### src/rtl/mem_port_arbiter.sv
// Memory port arbiter: shares one external memory port between instruction
// fetch (I) and data access (D). One requester is granted at a time with
// round-robin on contention. A watchdog aborts accesses that never complete.
module mem_port_arbiter #(
    parameter int unsigned ADDR_W  = 32,
    parameter int unsigned DATA_W  = 32,
    parameter int unsigned TIMEOUT = 64
) (
    input  logic              clk,
    input  logic              rst_n,
    // Instruction fetch side
    input  logic              i_req,
    input  logic [ADDR_W-1:0] i_addr,
    output logic              i_ready,
    output logic [DATA_W-1:0] i_rdata,
    // Data access side
    input  logic              d_req,
    input  logic              d_wen,
    input  logic [ADDR_W-1:0] d_addr,
    input  logic [DATA_W-1:0] d_wdata,
    output logic              d_ready,
    output logic [DATA_W-1:0] d_rdata,
    // External memory port
    output logic              mem_cen,
    output logic              mem_wen,
    output logic [ADDR_W-1:0] mem_addr,
    output logic [DATA_W-1:0] mem_wdata,
    input  logic [DATA_W-1:0] mem_rdata,
    input  logic              mem_ready,
    // Pipeline control
    output logic              stall,
    output logic              err
);

    localparam int unsigned CNT_W = $clog2(TIMEOUT) + 1;
    localparam bit          WD_EN = (TIMEOUT != 0);
    // Last busy-cycle count before abort; irrelevant when the watchdog is off
    localparam logic [CNT_W-1:0] CNT_LAST = CNT_W'((TIMEOUT == 0) ? 0 : TIMEOUT - 1);

    typedef enum logic [1:0] {
        StIdle,
        StBusyI,
        StBusyD,
        StResp
    } state_e;

    state_e            state_q, state_d;
    logic              last_d_q, last_d_d;   // 1 = D was granted most recently
    logic [CNT_W-1:0]  cnt_q, cnt_d;

    logic              i_ready_q, i_ready_d;
    logic              d_ready_q, d_ready_d;
    logic [DATA_W-1:0] i_rdata_q, i_rdata_d;
    logic [DATA_W-1:0] d_rdata_q, d_rdata_d;
    logic              mem_cen_q, mem_cen_d;
    logic              mem_wen_q, mem_wen_d;
    logic [ADDR_W-1:0] mem_addr_q, mem_addr_d;
    logic [DATA_W-1:0] mem_wdata_q, mem_wdata_d;
    logic              err_q, err_d;

    logic grant_d, grant_i, timeout_hit, busy_done;

    // Arbitration: D wins on contention unless it was the last one served
    always_comb begin
        grant_d     = (state_q == StIdle) && d_req && (!i_req || !last_d_q);
        grant_i     = (state_q == StIdle) && i_req && !grant_d;
        timeout_hit = WD_EN && (cnt_q == CNT_LAST);
        busy_done   = mem_ready || timeout_hit;
    end

    // State register
    always_ff @(posedge clk) begin
        if (!rst_n) begin
            state_q <= StIdle;
        end else begin
            state_q <= state_d;
        end
    end

    // Next-state logic
    always_comb begin
        state_d = state_q;
        unique case (state_q)
            StIdle: begin
                if (grant_d) begin
                    state_d = StBusyD;
                end else if (grant_i) begin
                    state_d = StBusyI;
                end
            end
            StBusyI, StBusyD: begin
                if (busy_done) begin
                    state_d = StResp;
                end
            end
            StResp:  state_d = StIdle;
            default: state_d = StIdle;
        endcase
    end

    // Output/datapath next values: grant loads the port, completion or abort
    // captures data and raises a one-cycle ready in RESP
    always_comb begin
        last_d_d    = last_d_q;
        cnt_d       = cnt_q;
        i_ready_d   = 1'b0;
        d_ready_d   = 1'b0;
        i_rdata_d   = i_rdata_q;
        d_rdata_d   = d_rdata_q;
        mem_cen_d   = mem_cen_q;
        mem_wen_d   = mem_wen_q;
        mem_addr_d  = mem_addr_q;
        mem_wdata_d = mem_wdata_q;
        err_d       = err_q;
        unique case (state_q)
            StIdle: begin
                if (grant_d) begin
                    mem_cen_d   = 1'b1;
                    mem_wen_d   = d_wen;
                    mem_addr_d  = d_addr;
                    mem_wdata_d = d_wdata;
                    last_d_d    = 1'b1;
                    cnt_d       = '0;
                end else if (grant_i) begin
                    mem_cen_d   = 1'b1;
                    mem_wen_d   = 1'b0;
                    mem_addr_d  = i_addr;
                    mem_wdata_d = '0;
                    last_d_d    = 1'b0;
                    cnt_d       = '0;
                end
            end
            StBusyI, StBusyD: begin
                if (busy_done) begin
                    mem_cen_d = 1'b0;
                    if (!mem_ready) begin
                        err_d = 1'b1;
                    end
                    if (state_q == StBusyI) begin
                        i_ready_d = 1'b1;
                        i_rdata_d = mem_ready ? mem_rdata : '0;
                    end else begin
                        d_ready_d = 1'b1;
                        // Writes return zero; aborted accesses return zero
                        d_rdata_d = (mem_ready && !mem_wen_q) ? mem_rdata : '0;
                    end
                end else if (cnt_q != {CNT_W{1'b1}}) begin
                    cnt_d = cnt_q + 1'b1;
                end
            end
            default: ;
        endcase
    end

    // Datapath and registered outputs
    always_ff @(posedge clk) begin
        if (!rst_n) begin
            last_d_q    <= 1'b0;
            cnt_q       <= '0;
            i_ready_q   <= 1'b0;
            d_ready_q   <= 1'b0;
            i_rdata_q   <= '0;
            d_rdata_q   <= '0;
            mem_cen_q   <= 1'b0;
            mem_wen_q   <= 1'b0;
            mem_addr_q  <= '0;
            mem_wdata_q <= '0;
            err_q       <= 1'b0;
        end else begin
            last_d_q    <= last_d_d;
            cnt_q       <= cnt_d;
            i_ready_q   <= i_ready_d;
            d_ready_q   <= d_ready_d;
            i_rdata_q   <= i_rdata_d;
            d_rdata_q   <= d_rdata_d;
            mem_cen_q   <= mem_cen_d;
            mem_wen_q   <= mem_wen_d;
            mem_addr_q  <= mem_addr_d;
            mem_wdata_q <= mem_wdata_d;
            err_q       <= err_d;
        end
    end

    // Port mapping; stall freezes the pipeline while a request is unserved
    always_comb begin
        i_ready   = i_ready_q;
        d_ready   = d_ready_q;
        i_rdata   = i_rdata_q;
        d_rdata   = d_rdata_q;
        mem_cen   = mem_cen_q;
        mem_wen   = mem_wen_q;
        mem_addr  = mem_addr_q;
        mem_wdata = mem_wdata_q;
        err       = err_q;
        stall     = (i_req && !i_ready_q) || (d_req && !d_ready_q);
    end

endmodule

### config.mk
export PLATFORM = asap7
export DESIGN_NAME = mem_port_arbiter
export DESIGN_NICKNAME = d
export VERILOG_FILES = /design/src/rtl/mem_port_arbiter.sv
export SDC_FILE = /design/constraint.sdc
export NUM_CORES = 1
export LEC_CHECK = 0
export BUFFER_PORTS_ARGS = -buffer_cell BUFx4_ASAP7_75t_R
export CORE_ASPECT_RATIO = 0.5
export CORE_MARGIN = 1.5
export CORE_UTILIZATION = 45
export CORNER = BC
export CTS_CLUSTER_SIZE = 8
export DETAILED_ROUTE_END_ITERATION = 12
export HOLD_SLACK_MARGIN = 10.0
export PLACE_DENSITY = 0.74
export SKIP_CTS_REPAIR_TIMING = 1
export SLEW_MARGIN = 40
export SYNTH_ARGS = -nofsm -noshare
export SYNTH_HDL_FRONTEND = slang
export SYNTH_SLANG_ARGS = --single-unit
export TNS_END_PERCENT = 30
### constraint.sdc
# times in ps, capacitances in fF
create_clock -name clk -period 310 [get_ports clk]
set_input_delay 31 -clock clk [delete_from_list [all_inputs] [get_ports clk]]
set_output_delay 31 -clock clk [all_outputs]
set_load 5 [all_outputs]
==> flow_summary.html, run 1 <==
<table>
<tr><th>Metric</th><th>Value</th></tr>
<tr><th colspan="2">Run status</th></tr>
<tr><td>Run status</td><td>completed</td></tr>
<tr><th colspan="2">GRT</th></tr>
<tr><td>GRT Overall Usage</td><td>0.09113</td></tr>
<tr><td>Global-route wire length before repair</td><td>around 3500 um</td></tr>
<tr><td>Largest net degree at the start of global routing</td><td>51</td></tr>
<tr><td>Grt total ovfl</td><td>0</td></tr>
<tr><td>Vias in the first global route</td><td>6718</td></tr>
<tr><th colspan="2">Pwr</th></tr>
<tr><td>Logic gate share of total power</td><td>0.318</td></tr>
<tr><td>Leakage power of the design</td><td>89.50 nW</td></tr>
<tr><td>Cell-internal power</td><td>between 0.0015 and 0.002 W</td></tr>
<tr><td>Total power per unit cell area</td><td>18620 nW/um^2</td></tr>
<tr><td>Part of the power in registers</td><td>0.341</td></tr>
<tr><td>Net switching share of the total power</td><td>0.2915</td></tr>
<tr><td>Maximum VDD drop</td><td>0.006248 V</td></tr>
<tr><td>Clock power share</td><td>0.341</td></tr>
<tr><td>Switching power of the nets</td><td>0.0007342 W</td></tr>
<tr><th colspan="2">Detailed routing</th></tr>
<tr><td>Number of antenna-violating nets in the routed design</td><td>0</td></tr>
<tr><td>Drt drc</td><td>0</td></tr>
<tr><td>First drt pass iteration count</td><td>4</td></tr>
<tr><td>DRT Wirelength</td><td>2527 um</td></tr>
<tr><td>WL/cell</td><td>2.078 um</td></tr>
<tr><td>Ratio of routed vias to standard cells</td><td>6.523</td></tr>
<tr><td>Violation count after the first detailed-routing iteration</td><td>180</td></tr>
<tr><td>Detailed-route via count</td><td>7932</td></tr>
<tr><th colspan="2">Synth</th></tr>
<tr><td>Post-synthesis instance area</td><td>88.91 um^2</td></tr>
<tr><td>Avg Synthesized Cell Area</td><td>0.1279 um^2</td></tr>
<tr><td>Number of distinct standard cells referenced by the synthesized netlist</td><td>33</td></tr>
<tr><td>Number of synthesized register bits</td><td>143</td></tr>
<tr><td>Most repeated cell in the gate-level netlist after synthesis</td><td>DFFHQNx1_ASAP7_75t_R</td></tr>
<tr><td>Portion of the post-synthesis area used by sequential elements</td><td>0.4690</td></tr>
<tr><td>Total of warnings raised by yosys</td><td>1</td></tr>
<tr><td>Async set-or-reset flop fraction in the synthesized netlist</td><td>0</td></tr>
<tr><td>Commonest cells in the netlist</td><td>143 x DFFHQNx1_ASAP7_75t_R, 142 x INVx1_ASAP7_75t_R, 73 x AO21x1_ASAP7_75t_R</td></tr>
<tr><td>Biggest area consumer among synthesized cells</td><td>DFFHQNx1_ASAP7_75t_R</td></tr>
<tr><td>Most frequently used flop master after synthesis</td><td>DFFHQNx1_ASAP7_75t_R</td></tr>
<tr><td>Main area contributors after synthesis</td><td>DFFHQNx1_ASAP7_75t_R 47%, AO21x1_ASAP7_75t_R 7.2%, INVx1_ASAP7_75t_R 7.0%, AO32x1_ASAP7_75t_R 4.9%, OA211x2_ASAP7_75t_R 4.7%</td></tr>
<tr><td>Syn_nets</td><td>roughly 830</td></tr>
<tr><td>Fraction of post-synthesis cell area in the top cell type by area</td><td>0.4690</td></tr>
<tr><td>Post-Synthesis Cells</td><td>695</td></tr>
<tr><th colspan="2">Clock tree</th></tr>
<tr><td>Max Buffers Root-to-Sink</td><td>2</td></tr>
<tr><td>CTS Buf Count</td><td>17</td></tr>
<tr><td>Buffer type at the clock tree root</td><td>BUFx4_ASAP7_75t_R</td></tr>
<tr><td>H-Tree Depth</td><td>4</td></tr>
<tr><td>CTS tree</td><td>built</td></tr>
<tr><td>Clock sink count</td><td>143</td></tr>
<tr><td>Clk slew on worst S/H paths</td><td>14 ps</td></tr>
<tr><td>Worst-skew pair later-pin latency</td><td>61 ps</td></tr>
<tr><th colspan="2">Flow run</th></tr>
<tr><td>Max-capacitance violation count</td><td>0</td></tr>
<tr><th colspan="2">Final layout</th></tr>
<tr><td>Count of filler cells inserted in the layout</td><td>916</td></tr>
<tr><td>Final core occ</td><td>0.7022</td></tr>
<tr><td>Number of nets in the layout</td><td>1265</td></tr>
<tr><td>Antenna Diode Count</td><td>0</td></tr>
<tr><td>Final design area excluding fillers</td><td>135.3 um^2</td></tr>
<tr><td>P&amp;R area growth vs syn</td><td>52.13%</td></tr>
<tr><td>Ratio of cells with drive above 1 in the final layout</td><td>0.5647</td></tr>
<tr><th colspan="2">Timing</th></tr>
<tr><td>Unrepaired setup endpoints after global routing</td><td>false</td></tr>
<tr><td>Minimum hold slack</td><td>11.36 ps</td></tr>
<tr><td>Ratio of final minimum period to clock period</td><td>0.8679</td></tr>
<tr><td>Count of pins over their slew limit</td><td>0</td></tr>
<tr><td>Highest achievable clock rate</td><td>roughly 3700 MHz</td></tr>
<tr><td>Min Clock Period, post-route</td><td>269.0 ps</td></tr>
<tr><td>Slew at the pin with the worst max-slew slack</td><td>98.29 ps</td></tr>
<tr><td>Post-route setup slack</td><td>~41 ps</td></tr>
<tr><td>Slew Limit Headroom</td><td>0.6929</td></tr>
<tr><td>Total Negative Setup Slacks</td><td>0 ps</td></tr>
<tr><td>Number of hold violations in the final report</td><td>0</td></tr>
<tr><td>Final worst clock skew</td><td>roughly 3.5 ps</td></tr>
<tr><td>Total of endpoints with negative setup slack in the final report</td><td>0</td></tr>
<tr><th colspan="2">Worst setup path</th></tr>
<tr><td>CP Max Fanout</td><td>34</td></tr>
<tr><td>Critical Path End Type</td><td>flop</td></tr>
<tr><td>Required time worst endpoint</td><td>366 ps</td></tr>
<tr><td>Worst Path Class, Setup</td><td>reg -&gt; reg</td></tr>
<tr><td>CP Data Arrival Time</td><td>325 ps</td></tr>
<tr><td>Startpoint types</td><td>flop</td></tr>
<tr><td>Critical Path Start</td><td>state_q[0]</td></tr>
<tr><td>Startpoint of the worst register-to-register path</td><td>state_q[0]</td></tr>
<tr><th colspan="2">Floorplanning</th></tr>
<tr><td>Std-Cell Core Area</td><td>slightly below 200 um^2</td></tr>
<tr><td>Die outline height</td><td>12.94 um</td></tr>
<tr><td>Top-Level Pins</td><td>approximately 270</td></tr>
<tr><td>Total Die Area</td><td>296.0 um^2</td></tr>
<tr><td>Number of placement rows</td><td>36</td></tr>
<tr><td>Die extent in x</td><td>22.88 um</td></tr>
<tr><td>Initial core utilization</td><td>0.4616</td></tr>
<tr><th colspan="2">Hold path</th></tr>
<tr><td>Hold Crit Start</td><td>d_wdata[14]</td></tr>
<tr><td>Class of the most critical hold timing path</td><td>in -&gt; reg</td></tr>
<tr><th colspan="2">Placement</th></tr>
<tr><td>Post-detailed-placement half-perimeter wirelength</td><td>about 1700 um</td></tr>
<tr><td>Routability cong.</td><td>0.5462</td></tr>
<tr><td>Placement-stage cell area</td><td>~110 um^2</td></tr>
<tr><td>Worst Setup Slack post-DPL</td><td>64.30 ps</td></tr>
<tr><td>PortBufs</td><td>267</td></tr>
</table>
[area by class of cell]
cell class                 count  area, um^2  area share
clock inverter                 6      0.5832    0.004312
multi-input combinational    357       36.45      0.2695
sequential                   143       41.70      0.3083
tap                           72       2.100     0.01552
clock buffer                  26       5.890     0.04355
timing repair buffer         470       42.33      0.3129
inverter                     142       6.211     0.04592
[registers in the layout, indices dropped and copies added, names as in the netlist]
| register | cells |
|---|---|
| mem_wdata | 32 |
| mem_addr | 32 |
| err | 1 |
| i_ready | 1 |
| mem_cen | 1 |
| d_rdata | 32 |
| mem_wen | 1 |
| d_ready | 1 |
| i_rdata | 32 |
| cnt_q | 7 |
| state_q | 2 |
| last_d_q | 1 |
[placed cells by master, fill, tap and decap left out, drive strengths merged]
master / n
OR5: 1
NOR2: 37
DFFHQN: 143
AO21: 73
OR2: 3
OAI22: 1
OR4: 3
AO22: 27
OR3: 4
NOR3: 1
AND2: 41
BUF: 496
OA221: 1
XNOR2: 1
XOR2: 1
AND5: 2
AND4: 2
OA211: 36
AND3: 7
INV: 148
NAND2: 34
AOI21: 5
OA31: 1
OA21: 37
OAI21: 1
AO32: 37
AO33: 1
[metrics by stage]
step	total power, W	cells
detailed placement	0.001621	992
global route	0.002578	1216
finish	0.002519	1216
floorplan	0.001405	695
global placement	0.001617	992
CTS	0.002465	1024
[worst paths after layout]
check                        to  slack (ps)  cells after the start
hold reg to reg        cnt_q[4]          42                      1
setup / recovery  mem_wdata[28]          41                      5
hold / removal    mem_wdata[14]          11                      4
setup reg to reg  mem_wdata[28]          41                      5
[worst max-delay path: stages (launching register included)]
cell and delay (ps):
DFFHQNx1_ASAP7_75t_R 57, AND2x2_ASAP7_75t_R 27, OA211x2_ASAP7_75t_R 53, AND2x2_ASAP7_75t_R 54, AO32x1_ASAP7_75t_R 36, BUFx2_ASAP7_75t_R 14
[cell families after synthesis]
group                  count (synthesis)  share of synthesized area
flip-flops                           143                     0.4690
AO/OA/AOI/OAI                        220                     0.2694
AND/OR/NAND/NOR                      135                     0.1369
XOR/XNOR                               2                   0.003608
buffers and inverters                195                     0.1210
[power by group through the flow]
stage / Clock [W] / Combinational (W) / Sequential, W
finish: 0.000858 / 0.000801 / 0.000859
global route: 0.000884 / 0.000831 / 0.000863
CTS: 0.000863 / 0.000741 / 0.000860
detailed placement: 0 / 0.000739 / 0.000882
global placement: 0 / 0.000736 / 0.000881
floorplan: 0 / 0.000529 / 0.000876
[routing by layer]
metal	GRT usage	share of wire	wire length [um]	up-vias
M7	0	0	0	-
M6	0	0	0	0
M5	0.04624	0.071	180	0
M4	0.04840	0.11	270	217
M3	0.1768	0.49	1228	548
M2	0.1777	0.34	847	3999
M1	-	-	-	3168
(Power assumes the default switching activity.)
==> run 2: changes to the inputs <==
Settings changed: REMOVE_ABC_BUFFERS set to 1.
==> run 2 against run 1 <==
Via count is 1.2% higher. Routed wire length is essentially flat. Sequential share of layout area shrank 0.083 points. Highest routed layer unchanged. Sequential cell count unchanged.
==> flow_summary.html, run 2 (synthesized netlist as in run 1, its figures left out) <==
<table>
<tr><th>Metric</th><th>Value</th></tr>
<tr><th colspan="2">Worst setup path</th></tr>
<tr><td>Highest cell delay on the worst timing path</td><td>52 ps (was 57 ps)</td></tr>
<tr><td>Reg-to-reg slack, setup</td><td>47 ps (was 41 ps)</td></tr>
<tr><td>CP Max Fanout</td><td>26 (was 34)</td></tr>
<tr><td>Startpoint types</td><td>flop (unchanged)</td></tr>
<tr><td>Crit-path slowest cell</td><td>DFFHQNx1_ASAP7_75t_R (unchanged)</td></tr>
<tr><td>Critical Path End Type</td><td>flop (unchanged)</td></tr>
<tr><td>Critical-path cell list</td><td>OR5x2 &gt; OA31x2 &gt; OR3x1 &gt; AND2x4 &gt; AO22x1 &gt; BUFx2 (was AND2x2 &gt; OA211x2 &gt; AND2x2 &gt; AO32x1 &gt; BUFx2)</td></tr>
<tr><td>Required time worst endpoint</td><td>369 ps (was 366 ps)</td></tr>
<tr><td>Worst Path Class, Setup</td><td>reg -&gt; reg (unchanged)</td></tr>
<tr><td>Startpoint of the worst register-to-register path</td><td>cnt_q[1] (was state_q[0])</td></tr>
<tr><td>Worst-case reg-to-reg path depth</td><td>6 (was 5)</td></tr>
<tr><td>Critical Path Start</td><td>cnt_q[1] (was state_q[0])</td></tr>
<tr><td>CP Data Arrival Time</td><td>322 ps (was 325 ps)</td></tr>
<tr><th colspan="2">Final layout</th></tr>
<tr><td>Ratio of cells with drive above 1 in the final layout</td><td>0.5688 (was 0.5647)</td></tr>
<tr><td>Count of filler cells inserted in the layout</td><td>906 (was 916)</td></tr>
<tr><td>Most frequent cells in the layout</td><td>268 x BUFx4_ASAP7_75t_R, 205 x BUFx2_ASAP7_75t_R, 143 x DFFHQNx1_ASAP7_75t_R (was 268 x BUFx4_ASAP7_75t_R, 193 x BUFx2_ASAP7_75t_R, 143 x DFFHQNx1_ASAP7_75t_R)</td></tr>
<tr><td>Final design area excluding fillers</td><td>135.6 um^2 (was 135.3 um^2)</td></tr>
<tr><td>Most common cell after layout, fill and taps aside</td><td>BUFx4_ASAP7_75t_R (unchanged)</td></tr>
<tr><td>Register Area</td><td>41.70 um^2 (unchanged)</td></tr>
<tr><td>Number of nets in the layout</td><td>1276 (was 1265)</td></tr>
<tr><td>P&amp;R area growth vs syn</td><td>52.54% (was 52.13%)</td></tr>
<tr><td>Antenna Diode Count</td><td>0 (unchanged)</td></tr>
<tr><td>Area occupied by multi-input gates</td><td>36.45 um^2 (unchanged)</td></tr>
<tr><th colspan="2">Clock tree</th></tr>
<tr><td>Clk slew on worst S/H paths</td><td>13 ps (was 14 ps)</td></tr>
<tr><td>Buffer type at the clock tree root</td><td>BUFx4_ASAP7_75t_R (unchanged)</td></tr>
<tr><td>Worst-skew pair later-pin latency</td><td>62 ps (was 61 ps)</td></tr>
<tr><td>CTS tree</td><td>built (unchanged)</td></tr>
<tr><td>Clock sink count</td><td>143 (unchanged)</td></tr>
<tr><td>CTS Buf Count</td><td>17 (unchanged)</td></tr>
<tr><td>Max Buffers Root-to-Sink</td><td>2 (unchanged)</td></tr>
<tr><td>H-Tree Depth</td><td>4 (unchanged)</td></tr>
<tr><th colspan="2">Detailed routing</th></tr>
<tr><td>Detailed-route via count</td><td>8031 (was 7932)</td></tr>
<tr><td>Ratio of routed vias to standard cells</td><td>6.545 (was 6.523)</td></tr>
<tr><td>Violation count after the first detailed-routing iteration</td><td>173 (was 180)</td></tr>
<tr><td>DRT Wirelength</td><td>2526 um (was 2527 um)</td></tr>
<tr><td>Number of antenna-violating nets in the routed design</td><td>0 (unchanged)</td></tr>
<tr><td>First drt pass iteration count</td><td>4 (unchanged)</td></tr>
<tr><td>Drt drc</td><td>0 (unchanged)</td></tr>
<tr><td>WL/cell</td><td>2.059 um (was 2.078 um)</td></tr>
<tr><th colspan="2">Timing</th></tr>
<tr><td>Number of hold violations in the final report</td><td>0 (unchanged)</td></tr>
<tr><td>Count of pins over their slew limit</td><td>0 (unchanged)</td></tr>
<tr><td>Unrepaired setup endpoints after global routing</td><td>false (unchanged)</td></tr>
<tr><td>Final worst clock skew</td><td>4.620 ps (was 3.521 ps)</td></tr>
<tr><td>Total Negative Setup Slacks</td><td>0 ps (unchanged)</td></tr>
<tr><td>Min Clock Period, post-route</td><td>263.5 ps (was 269.0 ps)</td></tr>
<tr><td>Slew Limit Headroom</td><td>0.4594 (was 0.6929)</td></tr>
<tr><td>Ratio of final minimum period to clock period</td><td>0.8498 (was 0.8679)</td></tr>
<tr><td>Highest achievable clock rate</td><td>3796 MHz (was 3717 MHz)</td></tr>
<tr><td>Total of endpoints with negative setup slack in the final report</td><td>0 (unchanged)</td></tr>
<tr><td>Slew at the pin with the worst max-slew slack</td><td>173.0 ps (was 98.29 ps)</td></tr>
<tr><th colspan="2">Placement</th></tr>
<tr><td>PortBufs</td><td>267 (unchanged)</td></tr>
<tr><td>Placement-stage cell area</td><td>114.7 um^2 (was 114.8 um^2)</td></tr>
<tr><td>Routability cong.</td><td>0.5571 (was 0.5462)</td></tr>
<tr><td>Post-detailed-placement half-perimeter wirelength</td><td>1700 um (was 1726 um)</td></tr>
<tr><th colspan="2">Floorplanning</th></tr>
<tr><td>Top-Level Pins</td><td>268 (unchanged)</td></tr>
<tr><td>Std-Cell Core Area</td><td>192.6 um^2 (unchanged)</td></tr>
<tr><td>Total Die Area</td><td>296.0 um^2 (unchanged)</td></tr>
<tr><td>Die extent in x</td><td>22.88 um (unchanged)</td></tr>
<tr><td>Die outline height</td><td>12.94 um (unchanged)</td></tr>
<tr><td>Initial core utilization</td><td>0.4616 (unchanged)</td></tr>
<tr><td>Number of placement rows</td><td>36 (unchanged)</td></tr>
<tr><th colspan="2">GRT</th></tr>
<tr><td>Grt total ovfl</td><td>0 (unchanged)</td></tr>
<tr><td>Largest net degree at the start of global routing</td><td>69 (was 51)</td></tr>
<tr><td>Global-route wire length before repair</td><td>3494 um (was 3478 um)</td></tr>
<tr><td>GRT Overall Usage</td><td>0.09098 (was 0.09113)</td></tr>
<tr><td>Vias in the first global route</td><td>6758 (was 6718)</td></tr>
<tr><th colspan="2">Hold path</th></tr>
<tr><td>Class of the most critical hold timing path</td><td>in -&gt; reg (unchanged)</td></tr>
<tr><td>Worst Hold Path Cells</td><td>3 (was 4)</td></tr>
<tr><td>Hold Crit Start</td><td>i_addr[20] (was d_wdata[14])</td></tr>
<tr><th colspan="2">Pwr</th></tr>
<tr><td>Total power per unit cell area</td><td>18170 nW/um^2 (was 18620 nW/um^2)</td></tr>
<tr><td>Maximum VDD drop</td><td>0.006325 V (was 0.006248 V)</td></tr>
<tr><td>Leakage power of the design</td><td>89.77 nW (was 89.50 nW)</td></tr>
<tr><th colspan="2">Flow run</th></tr>
<tr><td>Max-capacitance violation count</td><td>0 (unchanged)</td></tr>
<tr><th colspan="2">Run status</th></tr>
<tr><td>Run status</td><td>completed (unchanged)</td></tr>
</table>
-- run 2: where the power goes --
part	switching, W	internal (W)
clock network	0.000302	0.000500
logic	0.000398	0.000403
registers	0.0000296	0.000830
total	0.000730	0.00173
-- run 2: final cells by class --
type / instances / area share
repair buffers: 481 / 0.3182
clock buffers: 24 / 0.03902
well taps: 72 / 0.01548
multi-input cells: 357 / 0.2688
clock inverters: 8 / 0.005268
flip-flops and latches: 143 / 0.3075
inverters: 142 / 0.04580
-- run 2: worst paths after layout --
path | to
worst max-delay path | d_rdata[10]
worst min-delay path | mem_addr[20]
worst max register to register | d_rdata[10]
worst min register to register | cnt_q[4]
-- run 2: routing by layer --
layer / vias to the layer above / GRT usage / wire [um]
M6: 0 / 0 / 0
M1: 3190 / - / -
M2: 4068 / 0.1760 / 844
M5: 0 / 0.04624 / 183
M7: - / 0 / 0
M4: 205 / 0.04082 / 244
M3: 568 / 0.1838 / 1255
-- run 2: worst max-delay path: cells and delay by family (launching register included) --
kind,cells,cell delay [ps]
buffers and inverters,1,14
flip-flops,1,52
AND/OR/NAND/NOR,3,122
AO/OA/AOI/OAI,2,58
-- run 2: per-stage QoR --
stage	utilization	hold slack (ps)	std cells	power, W	setup slack, ps
after global placement	0.5953	42.27	990	0.001613	68.99
final	0.7041	10.97	1227	0.002464	46.55
after floorplan	-	30.46	642	0.001356	24.33
after CTS	0.6265	-16.25	1022	0.002407	70.29
after detailed placement	0.5953	42.13	990	0.001618	67.88
after global routing	0.7041	8.624	1227	0.002524	42.30
